**config.mk**
```make
export PLATFORM = asap7
export DESIGN_NAME = instr_fetch
export DESIGN_NICKNAME = d
export VERILOG_FILES = /design/src/rtl/instr_fetch.sv
export SDC_FILE = /design/constraint.sdc
export NUM_CORES = 1
export LEC_CHECK = 0
export BUFFER_PORTS_ARGS = -buffer_cell BUFx2_ASAP7_75t_R
export CAP_MARGIN = 20
export CORE_MARGIN = 1
export CORE_UTILIZATION = 45
export CORNER = TC
export CTS_CLUSTER_DIAMETER = 8
export CTS_CLUSTER_SIZE = 20
export DETAILED_ROUTE_END_ITERATION = 16
export PLACE_DENSITY = 0.73
export SLEW_MARGIN = 20
export SYNTH_ARGS = -nofsm -noshare
export SYNTH_HDL_FRONTEND = slang
export SYNTH_SLANG_ARGS = --single-unit
export TNS_END_PERCENT = 30
```
**constraint.sdc**
```tcl
# times in ps, capacitances in fF
create_clock -name clock -period 270 [get_ports clock]
set_clock_uncertainty 10 [all_clocks]
set_input_delay 27 -clock clock [delete_from_list [all_inputs] [get_ports clock]]
set_output_delay 27 -clock clock [all_outputs]
set_load 1 [all_outputs]
```
**src/rtl/instr_fetch.sv**
```systemverilog
// instr_fetch: single-byte instruction fetch FSM with PC sequencing; INSTR_FETCH_RAS_EN enables the call/return address stack.
module instr_fetch #(
  parameter int ADDR_W = 8,
  parameter logic [ADDR_W-1:0] RESET_PC = '0,
  parameter int RAS_DEPTH = 4
) (
  input  logic              clock,
  input  logic              reset,
  input  logic              ir_load,
  input  logic              pc_load,
  input  logic              jump_en,
  input  logic [ADDR_W-1:0] jump_addr,
  input  logic              call_en,
  input  logic              ret_en,
  output logic              mem_req,
  output logic [ADDR_W-1:0] mem_addr,
  input  logic              mem_ready,
  input  logic [7:0]        mem_data,
  output logic [7:0]        IR,
  output logic              ir_valid,
  output logic              busy,
  output logic [ADDR_W-1:0] pc,
  output logic              stack_err
);
  typedef enum logic [1:0] {IDLE, REQ, DONE} state_t;
  state_t state, nxt;
  logic [ADDR_W-1:0] pc_inc;
  assign pc_inc = pc + ADDR_W'(1);
  always_comb begin
    nxt = IDLE;
    nxt = state == IDLE ? (ir_load ? REQ : IDLE) :
          state == REQ  ? (mem_ready ? DONE : REQ) : IDLE;
  end
  always_ff @(posedge clock or posedge reset) begin
    if (reset) begin
      state <= IDLE;
      IR <= '0;
      mem_addr <= RESET_PC;
    end else begin
      state <= nxt;
      if (state == IDLE && ir_load) mem_addr <= pc;
      if (state == REQ && mem_ready) IR <= mem_data;
    end
  end
  assign mem_req = state == REQ;
  assign busy = state == REQ;
  assign ir_valid = state == DONE;
`ifdef INSTR_FETCH_RAS_EN
  localparam int PW = $clog2(RAS_DEPTH);
  logic [ADDR_W-1:0] ras [RAS_DEPTH];
  logic [PW:0] cnt;
  logic [PW-1:0] top;
  logic full, empty;
  assign top = cnt[PW-1:0] - PW'(1);
  // depth is a power of two, so the count MSB alone marks a full stack
  assign full = cnt[PW];
  assign empty = cnt == '0;
  always_ff @(posedge clock)
    if (!ret_en && call_en && !full) ras[cnt[PW-1:0]] <= pc_inc;
  always_ff @(posedge clock or posedge reset) begin
    if (reset) begin
      pc <= RESET_PC;
      cnt <= '0;
      stack_err <= 1'b0;
    end else if (ret_en) begin
      if (empty) stack_err <= 1'b1;
      else begin
        pc <= ras[top];
        cnt <= cnt - (PW+1)'(1);
      end
    end else if (call_en) begin
      pc <= jump_addr;
      if (full) stack_err <= 1'b1;
      else cnt <= cnt + (PW+1)'(1);
    end else if (jump_en) pc <= jump_addr;
    else if (pc_load) pc <= pc_inc;
  end
`else
  logic unused;
  assign unused = ret_en;
  assign stack_err = 1'b0;
  always_ff @(posedge clock or posedge reset) begin
    if (reset) pc <= RESET_PC;
    else if (call_en || jump_en) pc <= jump_addr;
    else if (pc_load) pc <= pc_inc;
  end
`endif
endmodule

```
**asap7_excerpts/config.mk**
```make
# Excerpt of asap7/config.mk
# A value set with ?= is a default, which the design's own settings replace.
export DONT_USE_CELLS          = *x1p*_ASAP7* *xp*_ASAP7*
export DONT_USE_CELLS          += SDF* ICG*
export MIN_ROUTING_LAYER       ?= M2
export MIN_CLK_ROUTING_LAYER   ?= M4
export MAX_ROUTING_LAYER       ?= M7
```
**asap7_excerpts/tech.lef**
```lef
# Excerpt of asap7/lef/asap7_tech_1x_201209.lef
LAYER M2
  TYPE ROUTING ;
  DIRECTION HORIZONTAL ;
  WIDTH 0.018 ;
  PITCH 0.045 0.036 ;
END M2
LAYER M3
  TYPE ROUTING ;
  DIRECTION VERTICAL ;
  PITCH 0.036 ;
  WIDTH 0.018 ;
END M3
LAYER M4
  TYPE ROUTING ;
  DIRECTION HORIZONTAL ;
  PITCH 0.048 ;
  WIDTH 0.024 ;
END M4
LAYER M5
  TYPE ROUTING ;
  DIRECTION VERTICAL ;
  PITCH 0.048 ;
  WIDTH 0.024 ;
END M5
LAYER M6
  TYPE ROUTING ;
  DIRECTION HORIZONTAL ;
  PITCH 0.064 ;
  WIDTH 0.032 ;
END M6
LAYER M7
  TYPE ROUTING ;
  DIRECTION VERTICAL ;
  PITCH 0.064 ;
  WIDTH 0.032 ;
  TYPE ROUTING ;
  DIRECTION VERTICAL ;
END M7
# Excerpt of asap7/lef/asap7sc7p5t_28_R_1x_220121a.lef
SITE asap7sc7p5t
  CLASS CORE ;
  SIZE 0.054 BY 0.270 ;
END asap7sc7p5t
```
**asap7_excerpts/setRC.tcl**
```tcl
# Excerpt of asap7/setRC.tcl
# kohm/um and fF/um, for estimates until the routed wires are extracted.
set_layer_rc -layer M2 -resistance 4.62311E-02 -capacitance 1.84542E-01
set_layer_rc -layer M3 -resistance 3.63251E-02 -capacitance 1.53955E-01
set_layer_rc -layer M4 -resistance 2.03083E-02 -capacitance 1.89434E-01
set_layer_rc -layer M5 -resistance 1.93005E-02 -capacitance 1.71593E-01
set_layer_rc -layer M6 -resistance 1.18619E-02 -capacitance 1.76146E-01
set_layer_rc -layer M7 -resistance 1.25311E-02 -capacitance 1.47030E-01
set_wire_rc -signal -resistance 3.23151E-02 -capacitance 1.73323E-01
set_wire_rc -clock -resistance 5.13971E-02 -capacitance 1.44549E-01
```
**asap7_excerpts/cells.lib**
```liberty
/* Excerpt of the cell library that the flow read, with its values unchanged. Cells: for some kinds
   of gate, the type with the most total area after synthesis of run 1. Some cells of the worst
   setup path after synthesis of run 1 are included. Some of that path's arcs have their delay
   table, with only the index points near the path's slews and loads. Where several tables fit an
   arc's edges, the slowest sets its delay; tables that set no delay on this path are left out. The
   other tables are samples, cut to their first index points. Units and nominal conditions, the same
   in each file, are given once. Everything else is left out. */
/* asap7/lib/NLDM/asap7sc7p5t_AO_RVT_TT_nldm_211120.lib.gz */
library (asap7sc7p5t_AO_RVT_TT_nldm_211120) {
  delay_model : table_lookup;
  capacitive_load_unit (1,ff);
  leakage_power_unit : "1pW";
  time_unit : "1ps";
  voltage_unit : "1V";
  nom_temperature : 25;
  nom_voltage : 0.7;
  operating_conditions (PVT_0P7V_25C) {
    process : 1;
    temperature : 25;
    voltage : 0.7;
  }
  lu_table_template (delay_template_7x7_x1) {
    variable_1 : input_net_transition;
    variable_2 : total_output_net_capacitance;
  }
  cell (AO21x2_ASAP7_75t_R) {
    area : 0.10206;
    pin (Y) {
      direction : output;
      function : "(A1 * A2) + (B)";
      timing () {
        related_pin : "A2";
        timing_sense : positive_unate;
        timing_type : combinational;
        cell_fall (delay_template_7x7_x1) {
          index_1 ("10, 20, 40");
          index_2 ("1.44, 2.88, 5.76");
          values ( \
            "24.9563, 28.4278, 34.1788", \
            "28.0026, 31.4617, 37.1796", \
            "33.9511, 37.398, 43.0959" \
          );
        }
      }
    }
    pin (A1) {
      direction : input;
      capacitance : 0.556339;
    }
    pin (A2) {
      direction : input;
      capacitance : 0.5718;
    }
    pin (B) {
      direction : input;
      capacitance : 0.572446;
    }
  }
}
/* asap7/lib/NLDM/asap7sc7p5t_INVBUF_RVT_TT_nldm_220122.lib.gz */
library (asap7sc7p5t_INVBUF_RVT_TT_nldm_211120) {
  cell (INVx1_ASAP7_75t_R) {
    area : 0.04374;
    leakage_power () {
      value : 51.1588;
    }
    pin (Y) {
      direction : output;
      function : "!A";
    }
    pin (A) {
      direction : input;
      capacitance : 0.619928;
    }
  }
}
/* asap7/lib/NLDM/asap7sc7p5t_OA_RVT_TT_nldm_211120.lib.gz */
library (asap7sc7p5t_OA_RVT_TT_nldm_211120) {
  power_lut_template (power_template_7x7_x1) {
    variable_1 : input_transition_time;
    variable_2 : total_output_net_capacitance;
  }
  cell (OA21x2_ASAP7_75t_R) {
    area : 0.10206;
    leakage_power () {
      value : 177.822;
    }
    pin (Y) {
      direction : output;
      function : "(A1 * B) + (A2 * B)";
      internal_power () {
        related_pin : "B";
        when : "(!A1 * A2)";
        rise_power (power_template_7x7_x1) {
          index_1 ("5, 10, 20");
          index_2 ("1.44, 2.88, 5.76");
          values ( \
            "0.171632, 0.179926, 0.188341", \
            "0.167973, 0.176017, 0.184647", \
            "0.163838, 0.167562, 0.176935" \
          );
        }
      }
    }
    pin (A1) {
      direction : input;
      capacitance : 0.554684;
    }
    pin (A2) {
      direction : input;
      capacitance : 0.584891;
    }
    pin (B) {
      direction : input;
      capacitance : 0.572654;
    }
  }
}
/* asap7/lib/NLDM/asap7sc7p5t_SEQ_RVT_TT_nldm_220123.lib */
library (asap7sc7p5t_SEQ_RVT_TT_nldm_220123) {
  lu_table_template (delay_template_7x7) {
    variable_1 : input_net_transition;
    variable_2 : total_output_net_capacitance;
  }
  power_lut_template (passive_power_template_7x1) {
    variable_1 : input_transition_time;
  }
  cell (DFFASRHQNx1_ASAP7_75t_R) {
    area : 0.37908;
    leakage_power () {
      value : 288.555;
    }
    pin (QN) {
      direction : output;
      function : "IQN";
      timing () {
        related_pin : "CLK";
        timing_sense : non_unate;
        timing_type : rising_edge;
        cell_fall (delay_template_7x7) {
          index_1 ("5, 10, 20");
          index_2 ("2.88, 5.76");
          values ( \
            "67.2161, 80.6453", \
            "68.9454, 82.3745", \
            "72.3062, 85.7377" \
          );
        }
      }
    }
    pin (CLK) {
      direction : input;
      capacitance : 0.462899;
      internal_power () {
        when : "(!D * !RESETN * !SETN * !QN)";
        rise_power (passive_power_template_7x1) {
          index_1 ("5, 10, 20");
          values ( \
            "0.267014, 0.264108, 0.259228" \
          );
        }
      }
    }
    pin (D) {
      direction : input;
      capacitance : 0.561679;
    }
    pin (RESETN) {
      direction : input;
      capacitance : 0.73979;
    }
    pin (SETN) {
      direction : input;
      capacitance : 1.07945;
    }
    ff (IQN,IQNN) {
      clear : "!SETN";
      clocked_on : "CLK";
      next_state : "!D";
      preset : "!RESETN";
    }
  }
}
/* asap7/lib/NLDM/asap7sc7p5t_SIMPLE_RVT_TT_nldm_211120.lib.gz */
library (asap7sc7p5t_SIMPLE_RVT_TT_nldm_211120) {
  lu_table_template (delay_template_7x7_x1) {
    variable_1 : input_net_transition;
    variable_2 : total_output_net_capacitance;
  }
  cell (OR5x1_ASAP7_75t_R) {
    area : 0.11664;
    pin (Y) {
      direction : output;
      function : "(A) + (B) + (C) + (D) + (E)";
      timing () {
        related_pin : "E";
        timing_sense : positive_unate;
        timing_type : combinational;
        cell_fall (delay_template_7x7_x1) {
          index_1 ("5, 10, 20, 40");
          index_2 ("1.44, 2.88");
          values ( \
            "49.9858, 57.2298", \
            "51.051, 58.3369", \
            "52.9409, 60.2208", \
            "56.1852, 63.4548" \
          );
        }
      }
    }
    pin (A) {
      direction : input;
      capacitance : 0.516661;
    }
    pin (B) {
      direction : input;
      capacitance : 0.469667;
    }
    pin (C) {
      direction : input;
      capacitance : 0.468006;
    }
    pin (D) {
      direction : input;
      capacitance : 0.468636;
    }
    pin (E) {
      direction : input;
      capacitance : 0.505944;
    }
  }
  cell (XNOR2x1_ASAP7_75t_R) {
    area : 0.17496;
    pin (Y) {
      direction : output;
      function : "(A * B) + (!A * !B)";
      timing () {
        related_pin : "B";
        timing_sense : positive_unate;
        timing_type : combinational;
        when : "A";
        cell_fall (delay_template_7x7_x1) {
          index_1 ("10, 20, 40");
          index_2 ("0.72, 1.44");
          values ( \
            "19.1761, 21.5968", \
            "22.696, 25.1206", \
            "28.4958, 30.9651" \
          );
        }
      }
    }
    pin (A) {
      direction : input;
      capacitance : 1.51956;
    }
    pin (B) {
      direction : input;
      capacitance : 1.51635;
    }
  }
}
```
### After elaboration in Yosys (flattened, before gate mapping)

Index checks and enable logic that the tools add are counted.

* $add $sub $neg: 1
* equality and inequality tests: 2
* muxes and demuxes: 6
* reductions and logical operators: 5

Operators by type and width (number)
* two-way mux 8 bit: 2
* adder 8 x 1 -> 8 bit (second input constant): 1
* two-way mux 2 bit: 3
* == test 2 x 1 -> 1 bit (second input constant): 1
* == test 2 bit (second input constant): 1
* logical AND 1 bit: 2
* logical NOT 2 bit: 1
* nonzero test 2 bit: 1
* logical OR 1 bit: 1
* two-way mux 1 bit: 1

* logic and storage cells: 18
* bits in registers: 26
* input bits: 24
* output and inout port bits: 28

### Longest topological paths before layout

Gate-level depths: netlist of run 1.

* depth in word-level cells: 3
* gate-level depth with buffers: 6
* gate-level depth less buffers: 4

### Least setup slack after synthesis of run 1

No wires, ideal clock.

* path kind: register -> register
* start: register pc[0]
* end: register pc[5]
* path slack: 49.0 ps
* stages on the path, launching flop included: 5
* arrival: 202.5 ps
* path buffers: 0
* setup time: 8.5 ps
* path through: DFFASRHQNx1 -> OR2x6 -> OR5x1 -> XNOR2x1 -> AO21x2

* longest elaborated chain between the ends: 3

Ends and longest elaborated chain
* from (decl): RTL line 22 `output logic [ADDR_W-1:0] pc,`
* from (signal assigned): RTL line 84 `else if (call_en || jump_en) pc <= jump_addr;`
* from (signal assigned): RTL line 85 `else if (pc_load) pc <= pc_inc;`
* adder 8 x 1 -> 8 bit: RTL line 28 `assign pc_inc = pc + ADDR_W'(1);`
* two-way mux 8 bit: RTL line 85
* two-way mux 8 bit: RTL line 84

No other way between the ends. The select of a mux whose other input is x is not followed.
A chain may end at the register's enable or synchronous reset.

### Worst setup path after layout of run 1

* start: register pc[0]
* end: register pc[7]

The elaborated chain is that of the path after synthesis.

### The excerpt's cells in the synthesized netlist of run 1

Cells by type
* DFFASRHQNx1: number 26, total area 9.856 µm²
* OA21x2: number 17, total area 1.735 µm²
* INVx1: number 30, total area 1.312 µm²
* XNOR2x1: number 4, total area 0.700 µm²
* OR5x1: number 2, total area 0.233 µm²
* AO21x2: number 2, total area 0.204 µm²
* types not in the excerpt (20): number 54, total area 4.928 µm²
* all cells: number 135, total area 18.969 µm²

### Worst setup path after synthesis of run 1, arc by arc

No wires, ideal clock.

* path kind: register -> register
* launch clock arrival: 0.0 ps

Arcs
* DFFASRHQNx1: arc CLK -> QN, edge in and out rise -> fall, input slew 0.0 ps, fanout 4, output load 3.14 fF, cell delay 66.7 ps
* OR2x6: arc A -> Y, edge in and out fall -> fall, input slew 39.8 ps, fanout 7, output load 4.11 fF, cell delay 37.3 ps
* OR5x1: arc E -> Y, edge in and out fall -> fall, input slew 13.3 ps, fanout 1, output load 1.52 fF, cell delay 52.1 ps
* XNOR2x1: arc B -> Y, edge in and out fall -> fall, input slew 22.5 ps, fanout 1, output load 0.57 fF, cell delay 22.9 ps
* AO21x2: arc A2 -> Y, edge in and out fall -> fall, input slew 12.0 ps, fanout 1, output load 0.56 fF, cell delay 23.4 ps

* arrival: 202.5 ps
* required time: 251.5 ps
* path slack: 49.0 ps

==> reports/metrics.yaml, run 1 <==
outcome:
  status: "complete, no violations"
detailed_routing:
  vias_per_cell: 5.27
  vias: 1464
  detail-route-antenna-nets: 0
  wl_um: 357
  drtPass1Iterations: 3
  drc_errors: 0
  drtIter0Drc: 29
  routedWlPerCell_um: 1.28
logic_synthesis:
  synth_largest_area_cell: "DFFASRHQNx1"
  synth_area_sq_um: 19.0
  synth_comb_area_leader: "simple AND/OR/NAND/NOR gates"
  synth_compound_area_frac: 0.149
  synthAdderAreaFrac: 0
  synth.most_common_cell: "INVx1"
  postSynth.asyncResetShare: 1.00
  synth_seq_area_share: 0.520
  yosys-top-cells-count: "INVx1 (30), DFFASRHQNx1 (26), OA21x2 (17)"
  synth_cell_types: 26
  ys_warn_count: 1
  syn_inst: 135
  avgSynthCellArea_sq_um: 0.141
  yosys.area_share.simple: 0.185
  synth_top_area_frac: 0.520
  synth_seq_cells: 26
  synth_area_leaders: "DFFASRHQNx1 (52%), OA21x2 (9.1%), INVx1 (6.9%), NAND2x1 (4.6%), OR2x2 (4.2%)"
  ys.flop_type: "DFFASRHQNx1"
  synth_xor_area_frac: 0.0453
power:
  p_clk_frac: 0.120
  p_sw_uw: 130
  netSwitchingFraction: 0.325
  p_comb_frac: 0.428
  intPower_uw: 271
  ir_worst_vdd_mv: 4.92
  seq_power_share: 0.452
  p_leak_uw: 0.0176
  power_density_mw_per_mm2: 15100
placement:
  gp_congestion: 0.516
  portBuffers: 49
  place_hpwl_um: 279
worst_setup_path:
  crit_fanout: 7
  cp_num_buf_inv: 0
  path_class: "flop to flop"
  critical_path.top_delay_family: "simple AND/OR/NAND/NOR gates"
  worst_path_max_delay_cell: "DFFASRHQNx1"
  slowest_delay_ps: 82
  worstSetupEndpointType: "flop"
  worstSetupStartpointType: "flop"
  r2r_setup_slack_ps: 36
  reg2reg_to: "pc[7]"
  path_cells: "OR2x6 > OR5x1 > XNOR2x1 > AO21x2"
  rr_worst_depth: 4
  cp_data_arrival_time_ps: 261
  required_ps: 297
  worstReg2RegStart: "pc[0]"
cts:
  clkTransAtPathRegs_ps: 46
  postCtsSetupRepairBufs: 0
  clk-insertion-delay-late_ps: 51
  htreeDepth: 1
  cts-resized-gates: 0
  cts.root.buffer_cell: "BUFx2"
  numCtsBuffers: 3
  clock_path_buffers: 2
  tritoncts: "done"
  clkSinkCount: 26
sta:
  finalMaxSlewViolations: 0
  fin_crit_ps: 234
  fin_crit_sh: 0.868
  setup_viol: 0
  rsz0062_at_grt: "no"
  hold_violations: 0
  fin_tns_setup_ps: 0
  relSlewSlack: 0.645
  tightest_slew_ps: 114
  fmax_mhz: 4270
job:
  drv_cap: 0
grt:
  grt_max_degree: 18
  overflow: 0
  grt_pass1_wl_um: 602
  grt.total_usage: 0.0663
  grt_pass1_vias: 1453
floorplanning:
  die_area_sq_um: 72.1
  rows: 23
  die_w_um: 8.49
  initial_core_util: 0.475
  pin_count: 52
  coreArea_sq_um: 39.9
  die_y_um: 8.49
layout:
  final_core_util: 0.666
  final_nets: 257
  fillers: 213
  insertedDiodeCount: 0
  area_growth_pct: 40.2
  drive_gt1_frac: 0.504
hold_path:
  hp-class: "input port to asynchronous set/reset pin"
-- registers in the layout, summed over array words and instances, names as in the netlist --
register,cells
IR,8
mem_addr,8
pc,8
state,2
-- per-layer routing --
metal | track usage | up-vias | wire length, um
M7 | 0 | - | 0
M6 | 0 | 0 | 0
M5 | 0.0350 | 0 | 24
M4 | 0.0197 | 34 | 32
M3 | 0.134 | 99 | 179
M2 | 0.137 | 759 | 120
M1 | - | 572 | -
-- worst max-delay path by stage --
| stage | start | endpoint | slack [ps] | cells after the start |
|---|---|---|---|---|
| 2_1_floorplan | pc[0] | pc[5] | 49 | 4 |
| 6_report | pc[0] | pc[7] | 36 | 4 |
| 5_1_grt | pc[0] | pc[7] | 33 | 4 |
| 4_1_cts | pc[0] | pc[7] | 37 | 4 |
| 3_5_place_dp | pc[0] | pc[5] | 44 | 4 |
| 3_3_place_gp | pc[0] | pc[5] | 46 | 4 |
-- cells in the final DEF (no fill, tap or decap), types with 2 or more instances in the layout --
| cell | n |
|---|---|
| TIEHIx1 | 26 |
| AO21x1 | 6 |
| OR2x2 | 9 |
| OA21x2 | 17 |
| NAND2x1 | 10 |
| OR3x1 | 5 |
| BUFx3 | 2 |
| OR5x1 | 2 |
| BUFx2 | 74 |
| AND2x2 | 7 |
| DFFASRHQNx1 | 26 |
| AO21x2 | 2 |
| XNOR2x1 | 4 |
| INVx1 | 30 |
-- layout make-up --
class                           count  area (sq um)  area share
Clock inverter                      1        0.0729     0.00274
Timing Repair Buffer               73          5.35       0.201
Tie cell                           27          1.18      0.0444
Multi-Input combinational cell     71          7.20       0.271
Sequential cell                    26          9.86       0.371
Clock buffer                        3         0.219     0.00822
Inverter                           31          1.37      0.0515
Tap cell                           46          1.34      0.0504
-- kinds of logic (layout without fill, tap and decap cells) --
kind of cell / count (synthesis) / count (layout)
buffers and inverters: 36 / 108
and+or+nand+nor: 38 / 38
xor gates and xnor gates: 5 / 5
DFF: 26 / 26
AOI/OAI and AO/OA: 28 / 28
other: 2 / 27
-- through the flow --
step | hold slack, ps | instances | power, uW | cell area, sq um | setup slack (ps)
finish | 0.372 | 278 | 401 | 26.6 | 35.6
global route | 3.94 | 278 | 418 | 26.6 | 32.9
CTS | 0.683 | 278 | 405 | 26.6 | 37.1
detailed placement | 42.1 | 252 | 354 | 24.7 | 43.8
global placement | 41.7 | 252 | 351 | 24.7 | 46.1
floorplan | 24.9 | 160 | 298 | 20.1 | 49.0
-- power groups by stage --
stage                     Combinational (uW)  Clock, uW  Sequential, uW
after floorplan                          115          0             183
after global placement                   166          0             185
after detailed placement                 168          0             186
after CTS                                174       48.7             182
after global routing                     183       51.0             184
final                                    172       48.2             182
-- worst register-to-register path: cells and delay by family, from the launching register on --
kind | cells | stage delay [ps]
xor gates and xnor gates | 1 | 15
and+or+nand+nor | 2 | 92
DFF | 1 | 82
AOI/OAI and AO/OA | 1 | 22
-- repair_timing --
item / CTS / global route
hold endpoints to repair: 30 / 0
hold buffers: 22 / 0
endpoints found under the setup margin: 0 / 0
Power figures use the tool's default switching activity.
==> run 2: changes to the inputs <==
- SETUP_SLACK_MARGIN: not set -> 40.0
==> reports/metrics.yaml, run 2 (synthesized netlist as in run 1, its figures left out) <==
placement:
  place_hpwl_um: 279
  place_ws_ps: 43.8
  gp_congestion: 0.516
  portBuffers: 49
sta:
  fmax_mhz: 4390
  fin_tns_setup_ps: 0
  fin_crit_ps: 228
  hold_slack_ps: 0.769
  relSlewSlack: 0.642
  rsz0062_at_grt: "yes"
  fin_ws_ps: 42.0
  setup_viol: 0
  fin_crit_sh: 0.844
  finalMaxSlewViolations: 0
  tightest_slew_ps: 114
  hold_violations: 0
detailed_routing:
  dr_wl_m4_um: 28
  wl_m3_um: 178
  wl_m2_um: 125
  detail-route-antenna-nets: 0
  vias_per_cell: 5.26
  vias: 1468
  routedWlPerCell_um: 1.29
  wl_um: 360
  drtPass1Iterations: 3
  drtIter0Drc: 28
  drc_errors: 0
layout:
  drive_gt1_frac: 0.511
  area_growth_pct: 40.9
  fillers: 210
  insertedDiodeCount: 0
  final_nets: 258
  top_regs: "IR: 8 flops, mem_addr: 8 flops, pc: 8 flops"
  layout_commonest_cell: "BUFx2"
  final_core_util: 0.670
  layout_common_cells: "BUFx2 (74), INVx1 (30), DFFASRHQNx1 (26), TIEHIx1 (26), OA21x2 (17)"
worst_setup_path:
  worstReg2RegStart: "pc[0]"
  crit_fanout: 7
  setup.worst_path.start: "pc[0]"
  worstSetupStartpointType: "flop"
  worstSetupEndpointType: "flop"
  cp_data_arrival_time_ps: 255
  required_ps: 297
  path_class: "flop to flop"
grt:
  grt.total_usage: 0.0666
  grt_max_degree: 18
  grt_pass1_wl_um: 606
  overflow: 0
  grt_pass1_vias: 1466
cts:
  clock_path_buffers: 2
  clk-insertion-delay-late_ps: 51
  htreeDepth: 1
  clkSinkCount: 26
  tritoncts: "done"
  clkTransAtPathRegs_ps: 45
  numCtsBuffers: 3
  cts.root.buffer_cell: "BUFx2"
floorplanning:
  die_y_um: 8.49
  die_area_sq_um: 72.1
  die_w_um: 8.49
  coreArea_sq_um: 39.9
  pin_count: 52
  initial_core_util: 0.475
  rows: 23
job:
  drv_cap: 0
outcome:
  status: "complete, no violations"
power:
  p_leak_uw: 0.0178
  power_density_mw_per_mm2: 15100
  ir_worst_vdd_mv: 4.94
hold_path:
  hp-class: "input port to asynchronous set/reset pin"
-- run 2: cell count changes in the layout (fill, tap and decap cells not counted), sizes merged --
cell,delta
BUF,+1
-- run 2: per-stage QoR --
step,instances,total power (uW),instance area [sq um]
floorplan,160,298,20.1
global placement,252,351,24.7
detailed placement,252,354,24.7
CTS,279,405,26.7
global route,279,420,26.7
finish,279,403,26.7
-- run 2: worst paths after layout --
check | endpoint | slack, ps | cells after the start
worst max-delay path | pc[7] | 42 | 4
worst min-delay path | IR[4] | 0.8 | 3
worst max register to register | pc[7] | 42 | 4
worst min register to register | mem_addr[4] | 57 | 2
max in group asynchronous | pc[4] | 167 | 4
min in group clock | pc[6] | 7 | 3
-- run 2: critical path: stages (launching register included) --
cell	delay, ps
DFFASRHQNx1	77
OR2x6	37
OR5x1	52
XNOR2x1	15
AO21x2	22
-- run 2: final cells by class --
type	instances	area [sq um]	area share
tap	46	1.34	0.0502
inverter	31	1.37	0.0513
multi-input combinational	71	7.22	0.270
tie	27	1.18	0.0442
timing repair buffer	74	5.47	0.205
clock inverter	1	0.0729	0.00273
clock buffer	3	0.219	0.00818
sequential	26	9.86	0.369
-- run 2: per-layer routing --
metal / GRT usage / share of wire
M2: 0.138 / 0.35
M4: 0.0197 / 0.078
M7: 0 / 0
M6: 0 / 0
M5: 0.0350 / 0.075
M3: 0.135 / 0.49
-- run 2: repair_timing --
item                                    4_1_cts  5_1_grt
endpoints found under the setup margin        1       12
hold endpoints to repair                     30        0
setup buffers                                 1        0
hold buffers                                 22        0
pin swaps                                     0        1
resized for setup                             0        2
gates cloned                                  0        0
-- run 2: power by group --
part	switching, uW	leakage (uW)	internal (uW)
Clock	34.9	0.000281	13.2
Combinational	74.5	0.0127	98.6
Sequential	21.1	0.00476	160
Total	131	0.0178	272
